`src/rtl/mips_pkg.sv`:
```
// Shared multicycle MIPS definitions: FSM states, instruction fields, ALU codes
// and datapath mux encodings used by the controller and the ALU.
package mips_pkg;

    localparam int unsigned ALU_CTRL_W = 4;

    typedef enum logic [3:0] {
        S_FETCH,
        S_DECODE,
        S_REXEC,
        S_RWB,
        S_MEMADR,
        S_MEMRD,
        S_MEMWB,
        S_MEMWR,
        S_BRANCH,
        S_IEXEC,
        S_IWB,
        S_JUMP,
        S_TRAP
    } state_e;

    typedef enum logic [1:0] {
        CLS_ADD,
        CLS_SUB,
        CLS_RTYPE,
        CLS_ITYPE
    } alu_cls_e;

    localparam logic [5:0] OP_RTYPE = 6'h00;
    localparam logic [5:0] OP_J     = 6'h02;
    localparam logic [5:0] OP_BEQ   = 6'h04;
    localparam logic [5:0] OP_BNE   = 6'h05;
    localparam logic [5:0] OP_ADDI  = 6'h08;
    localparam logic [5:0] OP_ADDIU = 6'h09;
    localparam logic [5:0] OP_SLTI  = 6'h0A;
    localparam logic [5:0] OP_ANDI  = 6'h0C;
    localparam logic [5:0] OP_ORI   = 6'h0D;
    localparam logic [5:0] OP_LW    = 6'h23;
    localparam logic [5:0] OP_SW    = 6'h2B;

    localparam logic [5:0] F_SLL  = 6'h00;
    localparam logic [5:0] F_SRL  = 6'h02;
    localparam logic [5:0] F_ADD  = 6'h20;
    localparam logic [5:0] F_ADDU = 6'h21;
    localparam logic [5:0] F_SUB  = 6'h22;
    localparam logic [5:0] F_SUBU = 6'h23;
    localparam logic [5:0] F_AND  = 6'h24;
    localparam logic [5:0] F_OR   = 6'h25;
    localparam logic [5:0] F_NOR  = 6'h27;
    localparam logic [5:0] F_SLT  = 6'h2A;

    localparam logic [ALU_CTRL_W-1:0] ALU_AND = 4'b0000;
    localparam logic [ALU_CTRL_W-1:0] ALU_OR  = 4'b0001;
    localparam logic [ALU_CTRL_W-1:0] ALU_ADD = 4'b0010;
    localparam logic [ALU_CTRL_W-1:0] ALU_SLL = 4'b0011;
    localparam logic [ALU_CTRL_W-1:0] ALU_SRL = 4'b0100;
    localparam logic [ALU_CTRL_W-1:0] ALU_SUB = 4'b0110;
    localparam logic [ALU_CTRL_W-1:0] ALU_SLT = 4'b0111;
    localparam logic [ALU_CTRL_W-1:0] ALU_NOR = 4'b1100;

    localparam logic [1:0] ASB_B      = 2'b00;
    localparam logic [1:0] ASB_FOUR   = 2'b01;
    localparam logic [1:0] ASB_IMM    = 2'b10;
    localparam logic [1:0] ASB_IMM_SH = 2'b11;

    localparam logic [1:0] PCS_ALU    = 2'b00;
    localparam logic [1:0] PCS_ALUOUT = 2'b01;
    localparam logic [1:0] PCS_JUMP   = 2'b10;

    // Which operation family the ALU decoder should use in a given state.
    function automatic alu_cls_e state_class(state_e s);
        case (s)
            S_REXEC:  return CLS_RTYPE;
            S_IEXEC:  return CLS_ITYPE;
            S_BRANCH: return CLS_SUB;
            default:  return CLS_ADD;
        endcase
    endfunction

endpackage

```
`src/rtl/mc_ctrl_fsm_if.sv`:
```
// Control/status bundle between the multicycle controller (master) and the
// datapath, ALU and shared memory (slave).
interface mc_ctrl_fsm_if;
    import mips_pkg::*;

    logic [5:0]            opcode;
    logic [5:0]            funct;
    logic                  zero;
    logic                  overflow;
    logic                  mem_ready;
    logic                  mem_req;
    logic                  mem_we;
    logic                  iord;
    logic                  ir_write;
    logic                  reg_write;
    logic                  reg_dst;
    logic                  mem_to_reg;
    logic                  alu_src_a;
    logic [1:0]            alu_src_b;
    logic [1:0]            pc_src;
    logic                  pc_en;
    logic [ALU_CTRL_W-1:0] alu_ctrl;
    logic                  exc;

    modport master (
        input  opcode, funct, zero, overflow, mem_ready,
        output mem_req, mem_we, iord, ir_write, reg_write, reg_dst, mem_to_reg,
               alu_src_a, alu_src_b, pc_src, pc_en, alu_ctrl, exc
    );

    modport slave (
        output opcode, funct, zero, overflow, mem_ready,
        input  mem_req, mem_we, iord, ir_write, reg_write, reg_dst, mem_to_reg,
               alu_src_a, alu_src_b, pc_src, pc_en, alu_ctrl, exc
    );

endinterface

```
`src/rtl/mc_ctrl_fsm_alu_dec.sv`:
```
// ALU operation decoder: maps the controller's state class plus opcode/funct
// to an ALU code, flagging R-type funct values the ALU cannot execute.
module alu_dec
    import mips_pkg::*;
(
    input  alu_cls_e               cls,
    input  logic [5:0]             opcode,
    input  logic [5:0]             funct,
    output logic [ALU_CTRL_W-1:0]  alu_ctrl,
    output logic                   illegal_funct
);

    always_comb begin
        alu_ctrl      = ALU_ADD;
        illegal_funct = 1'b0;
        case (cls)
            CLS_SUB: alu_ctrl = ALU_SUB;
            CLS_RTYPE: begin
                case (funct)
                    F_ADD, F_ADDU: alu_ctrl = ALU_ADD;
                    F_SUB, F_SUBU: alu_ctrl = ALU_SUB;
                    F_AND:         alu_ctrl = ALU_AND;
                    F_OR:          alu_ctrl = ALU_OR;
                    F_NOR:         alu_ctrl = ALU_NOR;
                    F_SLT:         alu_ctrl = ALU_SLT;
                    F_SLL:         alu_ctrl = ALU_SLL;
                    F_SRL:         alu_ctrl = ALU_SRL;
                    default:       illegal_funct = 1'b1;
                endcase
            end
            CLS_ITYPE: begin
                case (opcode)
                    OP_ANDI: alu_ctrl = ALU_AND;
                    OP_ORI:  alu_ctrl = ALU_OR;
                    OP_SLTI: alu_ctrl = ALU_SLT;
                    default: alu_ctrl = ALU_ADD;
                endcase
            end
            default: alu_ctrl = ALU_ADD;
        endcase
    end

endmodule

```
`src/rtl/mc_ctrl_fsm.sv`:
```
// Multicycle MIPS control unit: Moore FSM sequencing fetch/decode/execute/
// memory/writeback, with pc_en and ir_write qualified by mem_ready/zero.
module mc_ctrl_fsm
    import mips_pkg::*;
#(
    parameter int unsigned ALU_CTRL_W     = 4,
    parameter logic [1:0]  EXC_VECTOR_SEL = 2'b11
) (
    input  logic          clk,
    input  logic          rst,
    mc_ctrl_fsm_if.master bus
);

    state_e                 state_q, state_d;
    logic [ALU_CTRL_W-1:0]  alu_code;
    logic                   illegal_funct;
    logic                   ovf_trap_funct;

    alu_dec u_alu_dec (
        .cls           (state_class(state_q)),
        .opcode        (bus.opcode),
        .funct         (bus.funct),
        .alu_ctrl      (alu_code),
        .illegal_funct (illegal_funct)
    );

    // Only the trapping forms (add/sub) honour overflow; addu/subu ignore it.
    assign ovf_trap_funct = (bus.funct == F_ADD) || (bus.funct == F_SUB);

    always_ff @(posedge clk) begin
        if (rst) state_q <= S_FETCH;
        else     state_q <= state_d;
    end

    always_comb begin
        state_d = state_q;
        case (state_q)
            S_FETCH:  if (bus.mem_ready) state_d = S_DECODE;
            S_DECODE: begin
                case (bus.opcode)
                    OP_RTYPE:                                 state_d = S_REXEC;
                    OP_LW, OP_SW:                             state_d = S_MEMADR;
                    OP_BEQ, OP_BNE:                           state_d = S_BRANCH;
                    OP_ADDI, OP_ADDIU, OP_ANDI, OP_ORI, OP_SLTI: state_d = S_IEXEC;
                    OP_J:                                     state_d = S_JUMP;
                    default:                                  state_d = S_TRAP;
                endcase
            end
            S_REXEC: begin
                if (illegal_funct || (ovf_trap_funct && bus.overflow)) state_d = S_TRAP;
                else                                                   state_d = S_RWB;
            end
            S_MEMADR: state_d = (bus.opcode == OP_SW) ? S_MEMWR : S_MEMRD;
            S_MEMRD:  if (bus.mem_ready) state_d = S_MEMWB;
            S_MEMWR:  if (bus.mem_ready) state_d = S_FETCH;
            S_IEXEC: begin
                if ((bus.opcode == OP_ADDI) && bus.overflow) state_d = S_TRAP;
                else                                         state_d = S_IWB;
            end
            default:  state_d = S_FETCH;
        endcase
    end

    always_comb begin
        bus.mem_req    = 1'b0;
        bus.mem_we     = 1'b0;
        bus.iord       = 1'b0;
        bus.ir_write   = 1'b0;
        bus.reg_write  = 1'b0;
        bus.reg_dst    = 1'b0;
        bus.mem_to_reg = 1'b0;
        bus.alu_src_a  = 1'b0;
        bus.alu_src_b  = ASB_B;
        bus.pc_src     = PCS_ALU;
        bus.pc_en      = 1'b0;
        bus.alu_ctrl   = alu_code;
        bus.exc        = 1'b0;
        case (state_q)
            S_FETCH: begin
                bus.mem_req   = 1'b1;
                bus.alu_src_b = ASB_FOUR;
                bus.ir_write  = bus.mem_ready;
                bus.pc_en     = bus.mem_ready;
            end
            S_DECODE: bus.alu_src_b = ASB_IMM_SH;
            S_REXEC:  bus.alu_src_a = 1'b1;
            S_RWB: begin
                bus.reg_write = 1'b1;
                bus.reg_dst   = 1'b1;
            end
            S_MEMADR: begin
                bus.alu_src_a = 1'b1;
                bus.alu_src_b = ASB_IMM;
            end
            S_MEMRD: begin
                bus.mem_req = 1'b1;
                bus.iord    = 1'b1;
            end
            S_MEMWB: begin
                bus.reg_write  = 1'b1;
                bus.mem_to_reg = 1'b1;
            end
            S_MEMWR: begin
                bus.mem_req = 1'b1;
                bus.mem_we  = 1'b1;
                bus.iord    = 1'b1;
            end
            S_BRANCH: begin
                bus.alu_src_a = 1'b1;
                bus.pc_src    = PCS_ALUOUT;
                bus.pc_en     = (bus.opcode == OP_BNE) ? ~bus.zero : bus.zero;
            end
            S_IEXEC: begin
                bus.alu_src_a = 1'b1;
                bus.alu_src_b = ASB_IMM;
            end
            S_IWB:  bus.reg_write = 1'b1;
            S_JUMP: begin
                bus.pc_src = PCS_JUMP;
                bus.pc_en  = 1'b1;
            end
            S_TRAP: begin
                bus.exc    = 1'b1;
                bus.pc_src = EXC_VECTOR_SEL;
                bus.pc_en  = 1'b1;
            end
            default: ;
        endcase
        if (rst) begin
            bus.mem_req    = 1'b0;
            bus.mem_we     = 1'b0;
            bus.iord       = 1'b0;
            bus.ir_write   = 1'b0;
            bus.reg_write  = 1'b0;
            bus.reg_dst    = 1'b0;
            bus.mem_to_reg = 1'b0;
            bus.alu_src_a  = 1'b0;
            bus.alu_src_b  = '0;
            bus.pc_src     = '0;
            bus.pc_en      = 1'b0;
            bus.alu_ctrl   = '0;
            bus.exc        = 1'b0;
        end
    end

endmodule

```
`src/flat_wrapper.sv`:
```
// flat-port wrapper written by rule: the top's interface ports become plain ports
module mc_ctrl_fsm_flat import mips_pkg::*;
#(
    parameter int unsigned ALU_CTRL_W     = 4,
    parameter logic [1:0]  EXC_VECTOR_SEL = 2'b11
)
  (clk, rst, bus_opcode, bus_funct, bus_zero, bus_overflow, bus_mem_ready, bus_mem_req, bus_mem_we, bus_iord, bus_ir_write, bus_reg_write, bus_reg_dst, bus_mem_to_reg, bus_alu_src_a, bus_alu_src_b, bus_pc_src, bus_pc_en, bus_alu_ctrl, bus_exc);
  mc_ctrl_fsm_if bus_i ();
  input  logic clk;
  input  logic rst;
  input wire logic [$bits(bus_i.opcode)-1:0] bus_opcode;
  input wire logic [$bits(bus_i.funct)-1:0] bus_funct;
  input wire logic [$bits(bus_i.zero)-1:0] bus_zero;
  input wire logic [$bits(bus_i.overflow)-1:0] bus_overflow;
  input wire logic [$bits(bus_i.mem_ready)-1:0] bus_mem_ready;
  output wire logic [$bits(bus_i.mem_req)-1:0] bus_mem_req;
  output wire logic [$bits(bus_i.mem_we)-1:0] bus_mem_we;
  output wire logic [$bits(bus_i.iord)-1:0] bus_iord;
  output wire logic [$bits(bus_i.ir_write)-1:0] bus_ir_write;
  output wire logic [$bits(bus_i.reg_write)-1:0] bus_reg_write;
  output wire logic [$bits(bus_i.reg_dst)-1:0] bus_reg_dst;
  output wire logic [$bits(bus_i.mem_to_reg)-1:0] bus_mem_to_reg;
  output wire logic [$bits(bus_i.alu_src_a)-1:0] bus_alu_src_a;
  output wire logic [$bits(bus_i.alu_src_b)-1:0] bus_alu_src_b;
  output wire logic [$bits(bus_i.pc_src)-1:0] bus_pc_src;
  output wire logic [$bits(bus_i.pc_en)-1:0] bus_pc_en;
  output wire logic [$bits(bus_i.alu_ctrl)-1:0] bus_alu_ctrl;
  output wire logic [$bits(bus_i.exc)-1:0] bus_exc;
  assign bus_i.opcode = bus_opcode;
  assign bus_i.funct = bus_funct;
  assign bus_i.zero = bus_zero;
  assign bus_i.overflow = bus_overflow;
  assign bus_i.mem_ready = bus_mem_ready;
  assign bus_mem_req = bus_i.mem_req;
  assign bus_mem_we = bus_i.mem_we;
  assign bus_iord = bus_i.iord;
  assign bus_ir_write = bus_i.ir_write;
  assign bus_reg_write = bus_i.reg_write;
  assign bus_reg_dst = bus_i.reg_dst;
  assign bus_mem_to_reg = bus_i.mem_to_reg;
  assign bus_alu_src_a = bus_i.alu_src_a;
  assign bus_alu_src_b = bus_i.alu_src_b;
  assign bus_pc_src = bus_i.pc_src;
  assign bus_pc_en = bus_i.pc_en;
  assign bus_alu_ctrl = bus_i.alu_ctrl;
  assign bus_exc = bus_i.exc;
  mc_ctrl_fsm #(.ALU_CTRL_W(ALU_CTRL_W), .EXC_VECTOR_SEL(EXC_VECTOR_SEL)) u_core (.clk(clk), .rst(rst), .bus(bus_i));
endmodule
```
`config.mk`:
```
export PLATFORM = ihp-sg13g2
export DESIGN_NAME = mc_ctrl_fsm_flat
export DESIGN_NICKNAME = d
export VERILOG_FILES = /design/src/rtl/mips_pkg.sv /design/src/rtl/mc_ctrl_fsm_if.sv /design/src/rtl/mc_ctrl_fsm_alu_dec.sv /design/src/rtl/mc_ctrl_fsm.sv /design/src/flat_wrapper.sv
export SDC_FILE = /design/constraint.sdc
export NUM_CORES = 1
export LEC_CHECK = 0
export ABC_AREA = 1
export BUFFER_PORTS_ARGS = -buffer_cell sg13g2_buf_2
export CAP_MARGIN = 10
export CORE_AREA = 20 20 83 86
export CTS_CLUSTER_SIZE = 5
export DETAILED_ROUTE_END_ITERATION = 10
export DIE_AREA = 0 0 103 106
export HOLD_SLACK_MARGIN = 0.08
export PLACE_DENSITY = 0.66
export SYNTH_ARGS = -nofsm -noshare
export SYNTH_HDL_FRONTEND = slang
export SYNTH_SLANG_ARGS = --single-unit
```
`constraint.sdc`:
```
create_clock -name clk -period 1.2 [get_ports clk]
set_input_delay 0 -clock clk [delete_from_list [all_inputs] [get_ports clk]]
set_output_delay 0 -clock clk [all_outputs]
set_load 0.01 [all_outputs]
```
======== Word-level counts from Yosys, hierarchy flattened ========
Index checks and enable logic that the tools add are counted.
word-level totals
  bits in registers ....................... 4
  word-level logic and storage cells ...... 98
  input port bits ......................... 17
  output and inout bits ................... 18
operators by class
  equal/unequal tests ..................... 37
  bitwise gates (word level) .............. 1
  muxes and demuxes ....................... 40
  reduce and logical (&&, ||, !) cells .... 19
operators by type and width
  kind                count
  $eq 6x6->1 const B  10
  $pmux 4 s7          2
  $eq 6x4->1 const B  5
  $mux 1              22
  $eq 4x4->1 const B  5
  $mux 4              5
  $pmux 4 s5          1
  $pmux 2 s3          3
  $eq 4x3->1 const B  4
  $eq 6x2->1 const B  2
  $eq 6x3->1 const B  2
  $logic_not 6->1     2
  $pmux 4 s3          1
  $reduce_or 2->1     6
  $reduce_or 10->1    1
  $pmux 3 s3          1
  $eq 4x2->1 const B  2
  $mux 2              3
  $ne 2x2->1 const B  3
  $reduce_or 3->1     2
  $reduce_or 5->1     1
  $eq 2x2->1 const B  2
  $eq 4x1->1 const B  1
  $logic_not 4->1     1
  other kinds (8)     10

======== Depth between registers and ports, before layout ========
Gate-level depths: netlist (run 1).
  depth after elaboration ................. 7
  depth in mapped cells ................... 9
  gate-level depth less buffers ........... 9

======== Modules after synthesis ========
From an unflattened synthesis (run 1), not the netlist that was laid out.
unflattened totals
  cell total of the unflattened synthesis .. 171
  area, all modules ....................... 1589.4 um^2
by module, submodules not included
  module       sequential area each (um^2)  instances  cells an instance  area an instance (um^2)
  mc_ctrl_fsm  196.0                        1          118                1135.8
  alu_dec      0.0                          1          53                 453.6

======== Worst setup path after synthesis (run 1) ========
Ideal clock, no wire load.
  path kind ............................... reg-to-reg
  start point ............................. register u_core.state_q[3]
  end point ............................... register u_core.state_q[1]
  stages on the path, launching flop included .. 10
  period minus slack after synthesis ...... 0.890 ns
  slack ................................... 0.310 ns
  library setup time ...................... 0.122 ns
  data required time ...................... 1.078 ns
  buffers on the path ..................... 0
  data arrival time ....................... 0.768 ns
  cell sequence ........................... dfrbpq_1 > inv_4 > nor2_1 > inv_2 > nor2_2 > inv_2 > a21o_1 > nand2_1 > nor2_1 > a21oi_2
between the ends
  cells in the longest elaborated chain, start to end .. 7
  elaborated cells on any way between the ends .. 18
  those cells by class .................... 11 x eq/ne; 4 x mux; 3 x reduce/logical
RTL lines
  element                             line                       source
  start: declaration                  mc_ctrl_fsm.sv:14          state_e state_q, state_d;
  start signal: assignment            mc_ctrl_fsm.sv:32          else state_q <= state_d;
  $eq 4x4->1 (tied with other cells)  mips_pkg.sv:73             case (s)
  $pmux 2 s3                          mips_pkg.sv:73
  $eq 2x2->1                          mc_ctrl_fsm_alu_dec.sv:16  case (cls)
  $mux 1                              mc_ctrl_fsm_alu_dec.sv:16
  $logic_or 1x1->1                    mc_ctrl_fsm.sv:50          if (illegal_funct || (ovf_trap_funct && bus.overflow)) state_d = S_TRAP;
  $mux 4                              mc_ctrl_fsm.sv:50
  $pmux 4 s7                          mc_ctrl_fsm.sv:37          case (state_q)
Several ways; a longest one is shown, not always the timed one.
A chain may end at the register's enable or synchronous reset.

======== Final worst setup path (run 1) ========
  start point ............................. register u_core.state_q[1]
  end point ............................... output bus_alu_ctrl[0]
between the ends
  cells in the longest elaborated chain, start to end .. 5
  elaborated cells on any way between the ends .. 9
  those cells by class .................... 6 x eq/ne; 3 x mux
RTL lines
  element                                   line                       source
  $eq 4x4->1 or $eq 4x2->1 (tied branches)  mips_pkg.sv:73
  $pmux 2 s3 (*)                            mips_pkg.sv:73
  $eq 2x2->1 or $eq 2x1->1 (tied branches)  mc_ctrl_fsm_alu_dec.sv:16
  $pmux 4 s3 (*)                            mc_ctrl_fsm_alu_dec.sv:16
  $mux 4 (*)                                mc_ctrl_fsm.sv:129         if (rst) begin
  end: declaration                          flat_wrapper.sv:27         output wire logic [$bits(bus_i.alu_ctrl)-1:0] bus_alu_ctrl;
Every way passes the cells marked *; elsewhere a longest branch is shown, timed or not.

==> results by group, run 1 <==
Routing
  – Wire length on Metal4: 80 um
  – # DRC: 0
  – Detailed Route Iter0 Violations: 50
  – First-pass iteration count of the detailed router: 4
  – Vias post-DR: 1027
  – DRT antenna net count: 0
  – Via density: 5.58
  – WL/cell: 20.5 um
  – Routed length on Metal3: 1.73 mm
  – Metal2 wire length: 1.97 mm
  – WL final: 3.78 mm

Die
  – Initial core utilization: 37.2%
  – Tap cell count: 0
  – Core area: 3770 um^2
  – Die width: 103 um
  – Chip height: 106 um
  – Die area: 10900 um^2
  – Ports: 35
  – Row count: 16

Clocking
  – Post-cts resize count: 0
  – Clock buffer depth: 2
  – CTS H-tree depth: 1
  – Total CTS buffers: 3
  – Root buf cell: buf_2
  – CTS sink cnt: 4
  – CTS tree: done
  – Worst skew pair latency: 0.13 ns
  – Hold buffers post-CTS: 0
  – Clk slew on worst S/H paths: 0.03 ns
  – Setup bufs post-CTS: 0

GRT
  – Routing usage on Metal3: 7.80%
  – All-Layer GR Usage: 5.14%
  – Initial antenna violation count: 0
  – Largest net degree at the start of global routing: 9
  – Total grt overflow: 0
  – Grt Metal2 use: 13.5%
  – Number of global-route vias before repair: 1095
  – GR peak layer: Metal2
  – Metal4 usage: 0.138%
  – Global-route wire length before repair: 6.41 mm

Logic synthesis
  – #FFs+latches synth: 4
  – Yosys cell types: 23
  – Simple-gate share of the synthesized area: 61.4%
  – Top cell type by total area after synthesis: dfrbpq_1
  – Compound-cell area share of the yosys netlist: 13.6%
  – Sequential share of the synthesized area: 14.0%
  – Post-Syn Area: 1400 um^2
  – Largest family of logic cells by synthesized area: simple AND/OR/NAND/NOR gates
  – Xor and xnor area share after synthesis: 0%
  – Yosys Warn Count: 1
  – Synth top area cells: dfrbpq_1, nand3_1, nor2_1, nand2_1, nor3_1
  – Top-area cell type share of the netlist area: 14.0%
  – Cell count after synthesis: 144
  – Multiplexer share of the synthesized area: 0%
  – Avg Cell Area, Syn: 9.74 um^2

Worst setup path
  – Crit-path max FO: 7
  – Worst Setup Path Type: reg2out
  – Slowest cell on crit path: dfrbpq_1
  – Worst path top cell family by delay: simple AND/OR/NAND/NOR gates
  – Crit path cell chain: inv_1 -> nand2_2 -> nor2_2 -> inv_2 -> nor3_2 -> a21oi_1 -> a21oi_1 -> buf_2
  – Most frequent cell on the critical path: a21oi_1
  – Crit. End Element: primary output
  – CP arrival: 1.08 ns
  – Worst Path Required: 1.20 ns
  – Buffers & Inverters on Critical Path: 3
  – Startpoint types: register
  – CP peak stage delay: 0.23 ns

STA
  – Fin. Hold Viols: 0
  – F_max: 930 MHz
  – Setup slack after layout: 0.124 ns
  – Clk_skew: 0.000941 ns
  – Slew @ Worst Pin: 0.189 ns
  – Max-fanout violation count: 0
  – Fin crit period: 1.08 ns
  – Final setup TNS: 0 ns
  – Slew HR: 92.5%
  – Crit share post-route: 89.6%
  – Pins Over Slew Limit: 0
  – Final Setup Violations: 0
  – Hold_ws: 0.174 ns
  – RSZ-0062 raised after global routing: false

Finish
  – Reg area: 198 um^2
  – Final instance area: 1770 um^2
  – Final net count: 203
  – Max FFs per register: 4
  – Register with the most flip-flops: u_core.state_q
  – Share of cells above drive strength 1: 33.2%
  – Fillers: 275
  – Area of the multi-input gates: 1060 um^2
  – Most common cell after layout, fill and taps aside: buf_2
  – Antenna Cells: 0
  – Biggest regs: u_core.state_q: 4 flops
  – Synth-to-Final Area Change: 25.9%
  – Most frequent cells in the layout: buf_2, nor2_1, nand3_1

Power
  – Tot Pwr: 1010 uW
  – Cell Pwr Density: 572 nW/um^2
  – Clock network power share: 8.0%
  – Combinational power share: 61.4%
  – Max rail drop VDD: 11900 uV
  – P_leak: 0.128 uW
  – Sw Pwr: 472 uW
  – Cell Int Power: 537 uW
  – Net Sw Frac: 46.7%
  – Seq pwr share: 30.6%

Min path
  – Hold WC Path Type: in2reg

Placed design
  – Worst Setup Slack post-DPL: 0.189 ns
  – Placer Congestion: 0.529
  – I/O Buffers: 34
  – Placed instance area: 1730 um^2
  – Post-DP HPWL: 3.31 mm

Outcome
  – Status: finished clean

Job
  – Max Cap Violations: 0
-- synthesized netlist by cell type --
cell	number
nor2b_1	1
and2_1	3
tiehi	1
nor2_1	22
dfrbpq_1	4
nand2b_1	3
nand2_2	5
nor4_1	2
a21oi_1	11
nor3_2	3
a21o_1	1
buf_1	1
nor3_1	13
o21ai_1	7
inv_4	4
a21oi_2	1
nand3b_1	1
inv_2	2
nand3_1	20
inv_1	15
nand2_1	17
nor2_2	6
nor2b_2	1
-- path summary, 6_finish.rpt --
check	from	to	slack, ns	cells past startpoint
worst max-delay path	u_core.state_q[1]$_SDFFE_PP0P_	bus_alu_ctrl[0]	0.12	8
worst min-delay path	bus_overflow	u_core.state_q[3]$_SDFFE_PP0P_	0.17	5
worst max register to register	u_core.state_q[0]$_SDFFE_PP0P_	u_core.state_q[2]$_SDFFE_PP0P_	0.17	6
worst min register to register	u_core.state_q[1]$_SDFFE_PP0P_	u_core.state_q[1]$_SDFFE_PP0P_	0.44	2
-- metal layers --
layer   vias up  share of wire (%)
Metal5        -                  0
Metal4        0                2.1
Metal3       19                 46
Metal2      454                 52
Metal1      554                  -
-- per-stage QoR --
| step | util, % | cells |
|---|---|---|
| finish | 46.8 | 184 |
| floorplan | - | 147 |
| detailed placement | 45.9 | 181 |
| global route | 46.8 | 184 |
| global placement | 45.9 | 181 |
| CTS | 46.6 | 184 |
-- cell families (layout without fill, tap and decap cells) --
logic type,count (synthesis),in the layout
buf+inv,22,59
other cells,1,4
compound gates,20,20
simple gates,97,97
flops,4,4
-- worst reg2reg max path: cells and delay by family (launching register included) --
kind | cells | stage delay [ns]
buffers and inverters | 1 | 0.10
and+or+nand+nor | 2 | 0.23
DFF | 1 | 0.23
AOI/OAI and AO/OA | 3 | 0.36
-- cell type report --
cell class | instances | area share, %
Timing Repair Buffer | 35 | 17.9
Inverter | 21 | 7.91
Tie cell | 4 | 1.64
Clock buffer | 3 | 1.54
Multi-Input combinational cell | 117 | 59.8
Sequential cell | 4 | 11.2
-- power groups by stage --
stage / Sequential [uW] / Combinational, uW / Clock (uW)
after CTS: 304 / 618 / 83.7
after global routing: 313 / 698 / 93.1
final: 309 / 620 / 80.8
after global placement: 306 / 614 / 0
after detailed placement: 306 / 615 / 0
after floorplan: 298 / 415 / 0
Power figures use the tool's default switching activity.
==> inputs of run 2 (changes only) <==
==> constraint.sdc (replaced) <==
create_clock -name clk -period 1.08 [get_ports clk]
set_input_delay 0 -clock clk [delete_from_list [all_inputs] [get_ports clk]]
set_output_delay 0 -clock clk [all_outputs]
set_load 0.01 [all_outputs]
==> results by group, run 2 (synthesis gave the netlist of run 1 again) <==
GRT
  – Total grt overflow: 0
  – Global-route wire length before repair: 6.24 mm
  – All-Layer GR Usage: 4.98%
  – Initial antenna violation count: 0
  – Number of global-route vias before repair: 1064
  – Largest net degree at the start of global routing: 9

Clocking
  – Root buf cell: buf_2
  – Clk slew on worst S/H paths: 0.03 ns
  – CTS H-tree depth: 1
  – Total CTS buffers: 3
  – Clock buffer depth: 2
  – CTS tree: done
  – Worst skew pair latency: 0.14 ns
  – Hold buffers post-CTS: 0
  – CTS sink cnt: 4

STA
  – Hold_ws: 0.177 ns
  – Slew @ Worst Pin: 0.213 ns
  – Final Setup Violations: 0
  – F_max: 962 MHz
  – Final setup TNS: 0 ns
  – Clk_skew: 0.00141 ns
  – Fin. Hold Viols: 0
  – Fin crit period: 1.04 ns
  – Pins Over Slew Limit: 0
  – RSZ-0062 raised after global routing: true
  – Crit share post-route: 96.3%
  – Max-fanout violation count: 0
  – Slew HR: 91.5%

Finish
  – Share of cells above drive strength 1: 35.3%
  – Antenna Cells: 0
  – Fillers: 260
  – Biggest regs: u_core.state_q: 4 flops
  – Most frequent cells in the layout: buf_2, nor2_1, nand3_1
  – Max FFs per register: 4
  – Final net count: 209
  – Final core utilization: 48.3%
  – Register with the most flip-flops: u_core.state_q
  – Most common cell after layout, fill and taps aside: buf_2
  – Final instance area: 1820 um^2
  – Layout Cells excl Fill: 190
  – Synth-to-Final Area Change: 30.0%

Die
  – Chip height: 106 um
  – Die width: 103 um
  – Tap cell count: 0
  – Die area: 10900 um^2
  – Initial core utilization: 37.2%
  – Ports: 35
  – Row count: 16
  – Core area: 3770 um^2

Min path
  – Hold endpoint: u_core.state_q[3]$_SDFFE_PP0P_
  – Hold path start: bus_overflow
  – Hold WC Path Type: in2reg
  – Worst hold stages: 5

Worst setup path
  – Crit-path max FO: 4
  – FF-to-FF End: u_core.state_q[2]$_SDFFE_PP0P_
  – Crit path cell chain: inv_4 -> nor2_2 -> inv_2 -> nor2_2 -> inv_2 -> nor3_2 -> a21oi_1 -> a21oi_1 -> buf_2
  – CP arrival: 1.04 ns
  – Worst Path Required: 1.08 ns
  – CP peak stage delay: 0.22 ns
  – Slowest cell on crit path: dfrbpq_2
  – Startpoint types: register
  – Crit. End Element: primary output
  – Reg2Reg Setup Slack: 0.05 ns
  – R2r worst-path depth: 6
  – Worst Setup Path Type: reg2out
  – Reg-to-reg startpoint: u_core.state_q[0]$_SDFFE_PP0P_

Routing
  – Vias post-DR: 1016
  – First-pass iteration count of the detailed router: 4
  – DRT antenna net count: 0
  – # DRC: 0
  – WL final: 3.92 mm
  – WL/cell: 20.7 um
  – Via density: 5.35
  – Detailed Route Iter0 Violations: 78

Placed design
  – I/O Buffers: 34
  – Placed instance area: 1740 um^2
  – Post-DP HPWL: 3.35 mm
  – Placer Congestion: 0.530
  – Placed cells: 182

Job
  – Max Cap Violations: 0

Outcome
  – Status: finished clean

Power
  – Max rail drop VDD: 9030 uV
  – Cell Pwr Density: 648 nW/um^2
  – P_leak: 0.126 uW
-- run 2: cell count changes in the layout (fill, tap and decap cells not counted), sizes merged --
cell / previous run / this run
buf: 38 / 44
-- run 2: where the power goes --
part / switching [uW] / internal [uW] / total (uW)
combinational: 456 / 280 / 735
sequential: 61.8 / 293 / 355
clock: 36.8 / 54.1 / 91.0
-- run 2: worst max-delay path by stage --
| stage | end | slack (ns) | cells after the start | from |
|---|---|---|---|---|
| 2_1_floorplan | u_core.state_q[1]$_SDFFE_PP0P_ | 0.19 | 9 | u_core.state_q[3]$_SDFFE_PP0P_ |
| 3_3_place_gp | u_core.state_q[2]$_SDFFE_PP0P_ | 0.06 | 6 | u_core.state_q[0]$_SDFFE_PP0P_ |
| 3_5_place_dp | u_core.state_q[1]$_SDFFE_PP0P_ | 0.06 | 7 | u_core.state_q[2]$_SDFFE_PP0P_ |
| 4_1_cts | bus_alu_ctrl[0] | 0.01 | 9 | u_core.state_q[3]$_SDFFE_PP0P_ |
| 5_1_grt | bus_alu_ctrl[0] | -0.02 | 9 | u_core.state_q[3]$_SDFFE_PP0P_ |
| 6_report | bus_alu_ctrl[0] | 0.04 | 9 | u_core.state_q[3]$_SDFFE_PP0P_ |
-- run 2: area by class of cell --
class,count,area [um^2],share of cell area (%)
clock buffers,3,27.2,1.49
inverters,21,142,7.76
multi-input cells,117,1060,58.3
flip-flops and latches,4,203,11.1
tie cells,4,29.0,1.59
repair buffers,41,359,19.7
-- run 2: layer usage --
| layer | GRT usage, % | vias to the layer above | wire length, um |
|---|---|---|---|
| Metal1 | - | 564 | - |
| Metal2 | 13.1 | 439 | 2150 |
| Metal3 | 7.64 | 13 | 1730 |
| Metal4 | 0 | 0 | 43 |
| Metal5 | 0 | - | 0 |
-- run 2: timing repair --
action,4_1_cts,5_1_grt
setup buffers,0,5
pin swaps,0,7
endpoints found under the setup margin,2,8
resized for setup,2,6
-- run 2: critical path: cells and delay by family, from the launching register on --
kind | cells | cell delay [ns]
compound gates | 2 | 0.16
buf+inv | 4 | 0.25
flops | 1 | 0.22
simple gates | 3 | 0.27
-- run 2: metrics by stage --
step,total power (uW),worst slack [ns]
6_report,1180,0.0401
3_5_place_dp,1030,0.0605
5_1_grt,1270,-0.0225
4_1_cts,1130,0.0105
3_3_place_gp,1020,0.0599
2_1_floorplan,792,0.190
==> inputs of run 3 (changes only) <==
--- a/config.mk
+++ b/config.mk
@@ -14,6 +14,7 @@
 export DIE_AREA = 0 0 103 106
 export HOLD_SLACK_MARGIN = 0.08
 export PLACE_DENSITY = 0.66
+export SKIP_CTS_REPAIR_TIMING = 1
 export SYNTH_ARGS = -nofsm -noshare
 export SYNTH_HDL_FRONTEND = slang
 export SYNTH_SLANG_ARGS = --single-unit
==> constraint.sdc (replaced) <==
create_clock -name clk -period 1.3 [get_ports clk]
set_input_delay 0 -clock clk [delete_from_list [all_inputs] [get_ports clk]]
set_output_delay 0 -clock clk [all_outputs]
set_load 0.01 [all_outputs]
==> results by group, run 3 (synthesis gave the netlist of run 1 again) <==
Die
  – Tap cell count: 0
  – Die area: 10900 um^2
  – Core area: 3770 um^2
  – Die width: 103 um
  – Chip height: 106 um
  – Row count: 16
  – Initial core utilization: 37.2%
  – Ports: 35

Clocking
  – Clock buffer depth: 2
  – Clk slew on worst S/H paths: 0.03 ns
  – CTS H-tree depth: 1
  – CTS tree: done
  – Root buf cell: buf_2
  – Total CTS buffers: 3
  – CTS sink cnt: 4
  – Worst skew pair latency: 0.13 ns

Finish
  – Most common cell after layout, fill and taps aside: buf_2
  – Reg area: 196 um^2
  – Most frequent cells in the layout: buf_2, nor2_1, nand3_1
  – Area of the multi-input gates: 1050 um^2
  – Final net count: 203
  – Fillers: 267
  – Biggest regs: u_core.state_q: 4 flops
  – Max FFs per register: 4
  – Register with the most flip-flops: u_core.state_q
  – Share of cells above drive strength 1: 32.1%
  – Synth-to-Final Area Change: 25.5%
  – Antenna Cells: 0

STA
  – Clk_skew: 0.00115 ns
  – Crit share post-route: 85.7%
  – Final Setup Violations: 0
  – F_max: 898 MHz
  – Pins Over Slew Limit: 0
  – RSZ-0062 raised after global routing: false
  – Slew @ Worst Pin: 0.232 ns
  – Slew HR: 90.7%
  – Fin crit period: 1.11 ns
  – Max-fanout violation count: 0
  – Hold_ws: 0.170 ns
  – Setup slack after layout: 0.186 ns
  – Fin. Hold Viols: 0
  – Final setup TNS: 0 ns

Routing
  – Top Layer Used: Metal4
  – First-pass iteration count of the detailed router: 4
  – Detailed Route Iter0 Violations: 39
  – Metal2 wire length: 1.93 mm
  – Via density: 5.53
  – DRT antenna net count: 0
  – WL final: 3.71 mm
  – Vias post-DR: 1017
  – WL/cell: 20.2 um
  – Wire length on Metal4: 48 um
  – Routed length on Metal3: 1.73 mm
  – # DRC: 0

Min path
  – Hold WC Path Type: in2reg

Worst setup path
  – Startpoint types: register
  – Slowest cell on crit path: dfrbpq_1
  – Worst Setup Path Type: reg2out
  – CP arrival: 1.11 ns
  – Buffers & Inverters on Critical Path: 4
  – Worst path top cell family by delay: simple AND/OR/NAND/NOR gates
  – Crit path cell chain: inv_4 -> nor2_1 -> inv_2 -> nor2_2 -> inv_2 -> nor3_2 -> a21oi_1 -> a21oi_1 -> buf_2
  – CP peak stage delay: 0.24 ns
  – Crit-path max FO: 4
  – Crit. End Element: primary output
  – Worst Path Required: 1.30 ns

GRT
  – All-Layer GR Usage: 5.06%
  – Global-route wire length before repair: 6.39 mm
  – Total grt overflow: 0
  – Initial antenna violation count: 0
  – Number of global-route vias before repair: 1100
  – Largest net degree at the start of global routing: 9

Power
  – Cell Pwr Density: 524 nW/um^2
  – Seq pwr share: 30.6%
  – Cell Int Power: 492 uW
  – Net Sw Frac: 46.6%
  – Combinational power share: 61.2%
  – Max rail drop VDD: 2740 uV
  – Clock network power share: 8.2%
  – Sw Pwr: 429 uW
  – P_leak: 0.128 uW

Outcome
  – Status: finished clean

Job
  – Max Cap Violations: 0

Placed design
  – I/O Buffers: 34
  – Placer Congestion: 0.530
  – Post-DP HPWL: 3.30 mm
  – Worst Setup Slack post-DPL: 0.287 ns
[run 3: cell count changes in the layout (fill, tap and decap cells not counted)]
cell,previous run,this run
buf_1,7,1
nand2_2,6,5
nor2_2,8,6
nor2_1,20,22
dfrbpq_1,0,4
dfrbpq_2,4,0
nand2_1,16,17
inv_1,14,15
inv_2,3,2
[run 3: metrics by stage]
step	util, %	power, uW	std cells	cell area, um^2
after CTS	46.6	927	184	1760
after global routing	46.6	1020	184	1760
after global placement	45.9	849	181	1730
after floorplan	-	658	147	1420
final	46.6	921	184	1760
after detailed placement	45.9	850	181	1730
[run 3: final cells by class]
cell class	instances	area share, %
Sequential cell	4	11.1
Clock buffer	3	1.55
Multi-Input combinational cell	117	59.8
Tie cell	4	1.65
Inverter	21	7.94
Timing Repair Buffer	35	17.9
[run 3: tightest hold or removal path: stages]
cell	delay (ns)
buf_2	0.06
nand3_1	0.06
nand2_2	0.06
nand2_2	0.04
a21oi_1	0.05
[run 3: worst paths after layout]
check / startpoint / endpoint / slack [ns] / cells past startpoint
hold reg to reg: u_core.state_q[1]$_SDFFE_PP0P_ / u_core.state_q[1]$_SDFFE_PP0P_ / 0.44 / 2
setup / recovery: u_core.state_q[3]$_SDFFE_PP0P_ / bus_alu_ctrl[0] / 0.19 / 9
hold / removal: bus_overflow / u_core.state_q[3]$_SDFFE_PP0P_ / 0.17 / 5
setup reg to reg: u_core.state_q[0]$_SDFFE_PP0P_ / u_core.state_q[2]$_SDFFE_PP0P_ / 0.28 / 6
[run 3: power groups by stage]
stage                     Sequential, uW  Clock [uW]  Combinational (uW)
after floorplan                      275           0                 383
final                                282        75.2                 564
after global routing                 287        85.4                 645
after detailed placement             283           0                 567
after CTS                            281        76.5                 569
after global placement               282           0                 567
[run 3: layer usage]
metal / vias up / track usage, %
Metal1: 551 / -
Metal2: 453 / 13.0
Metal5: - / 0
Metal4: 0 / 0
Metal3: 13 / 7.97
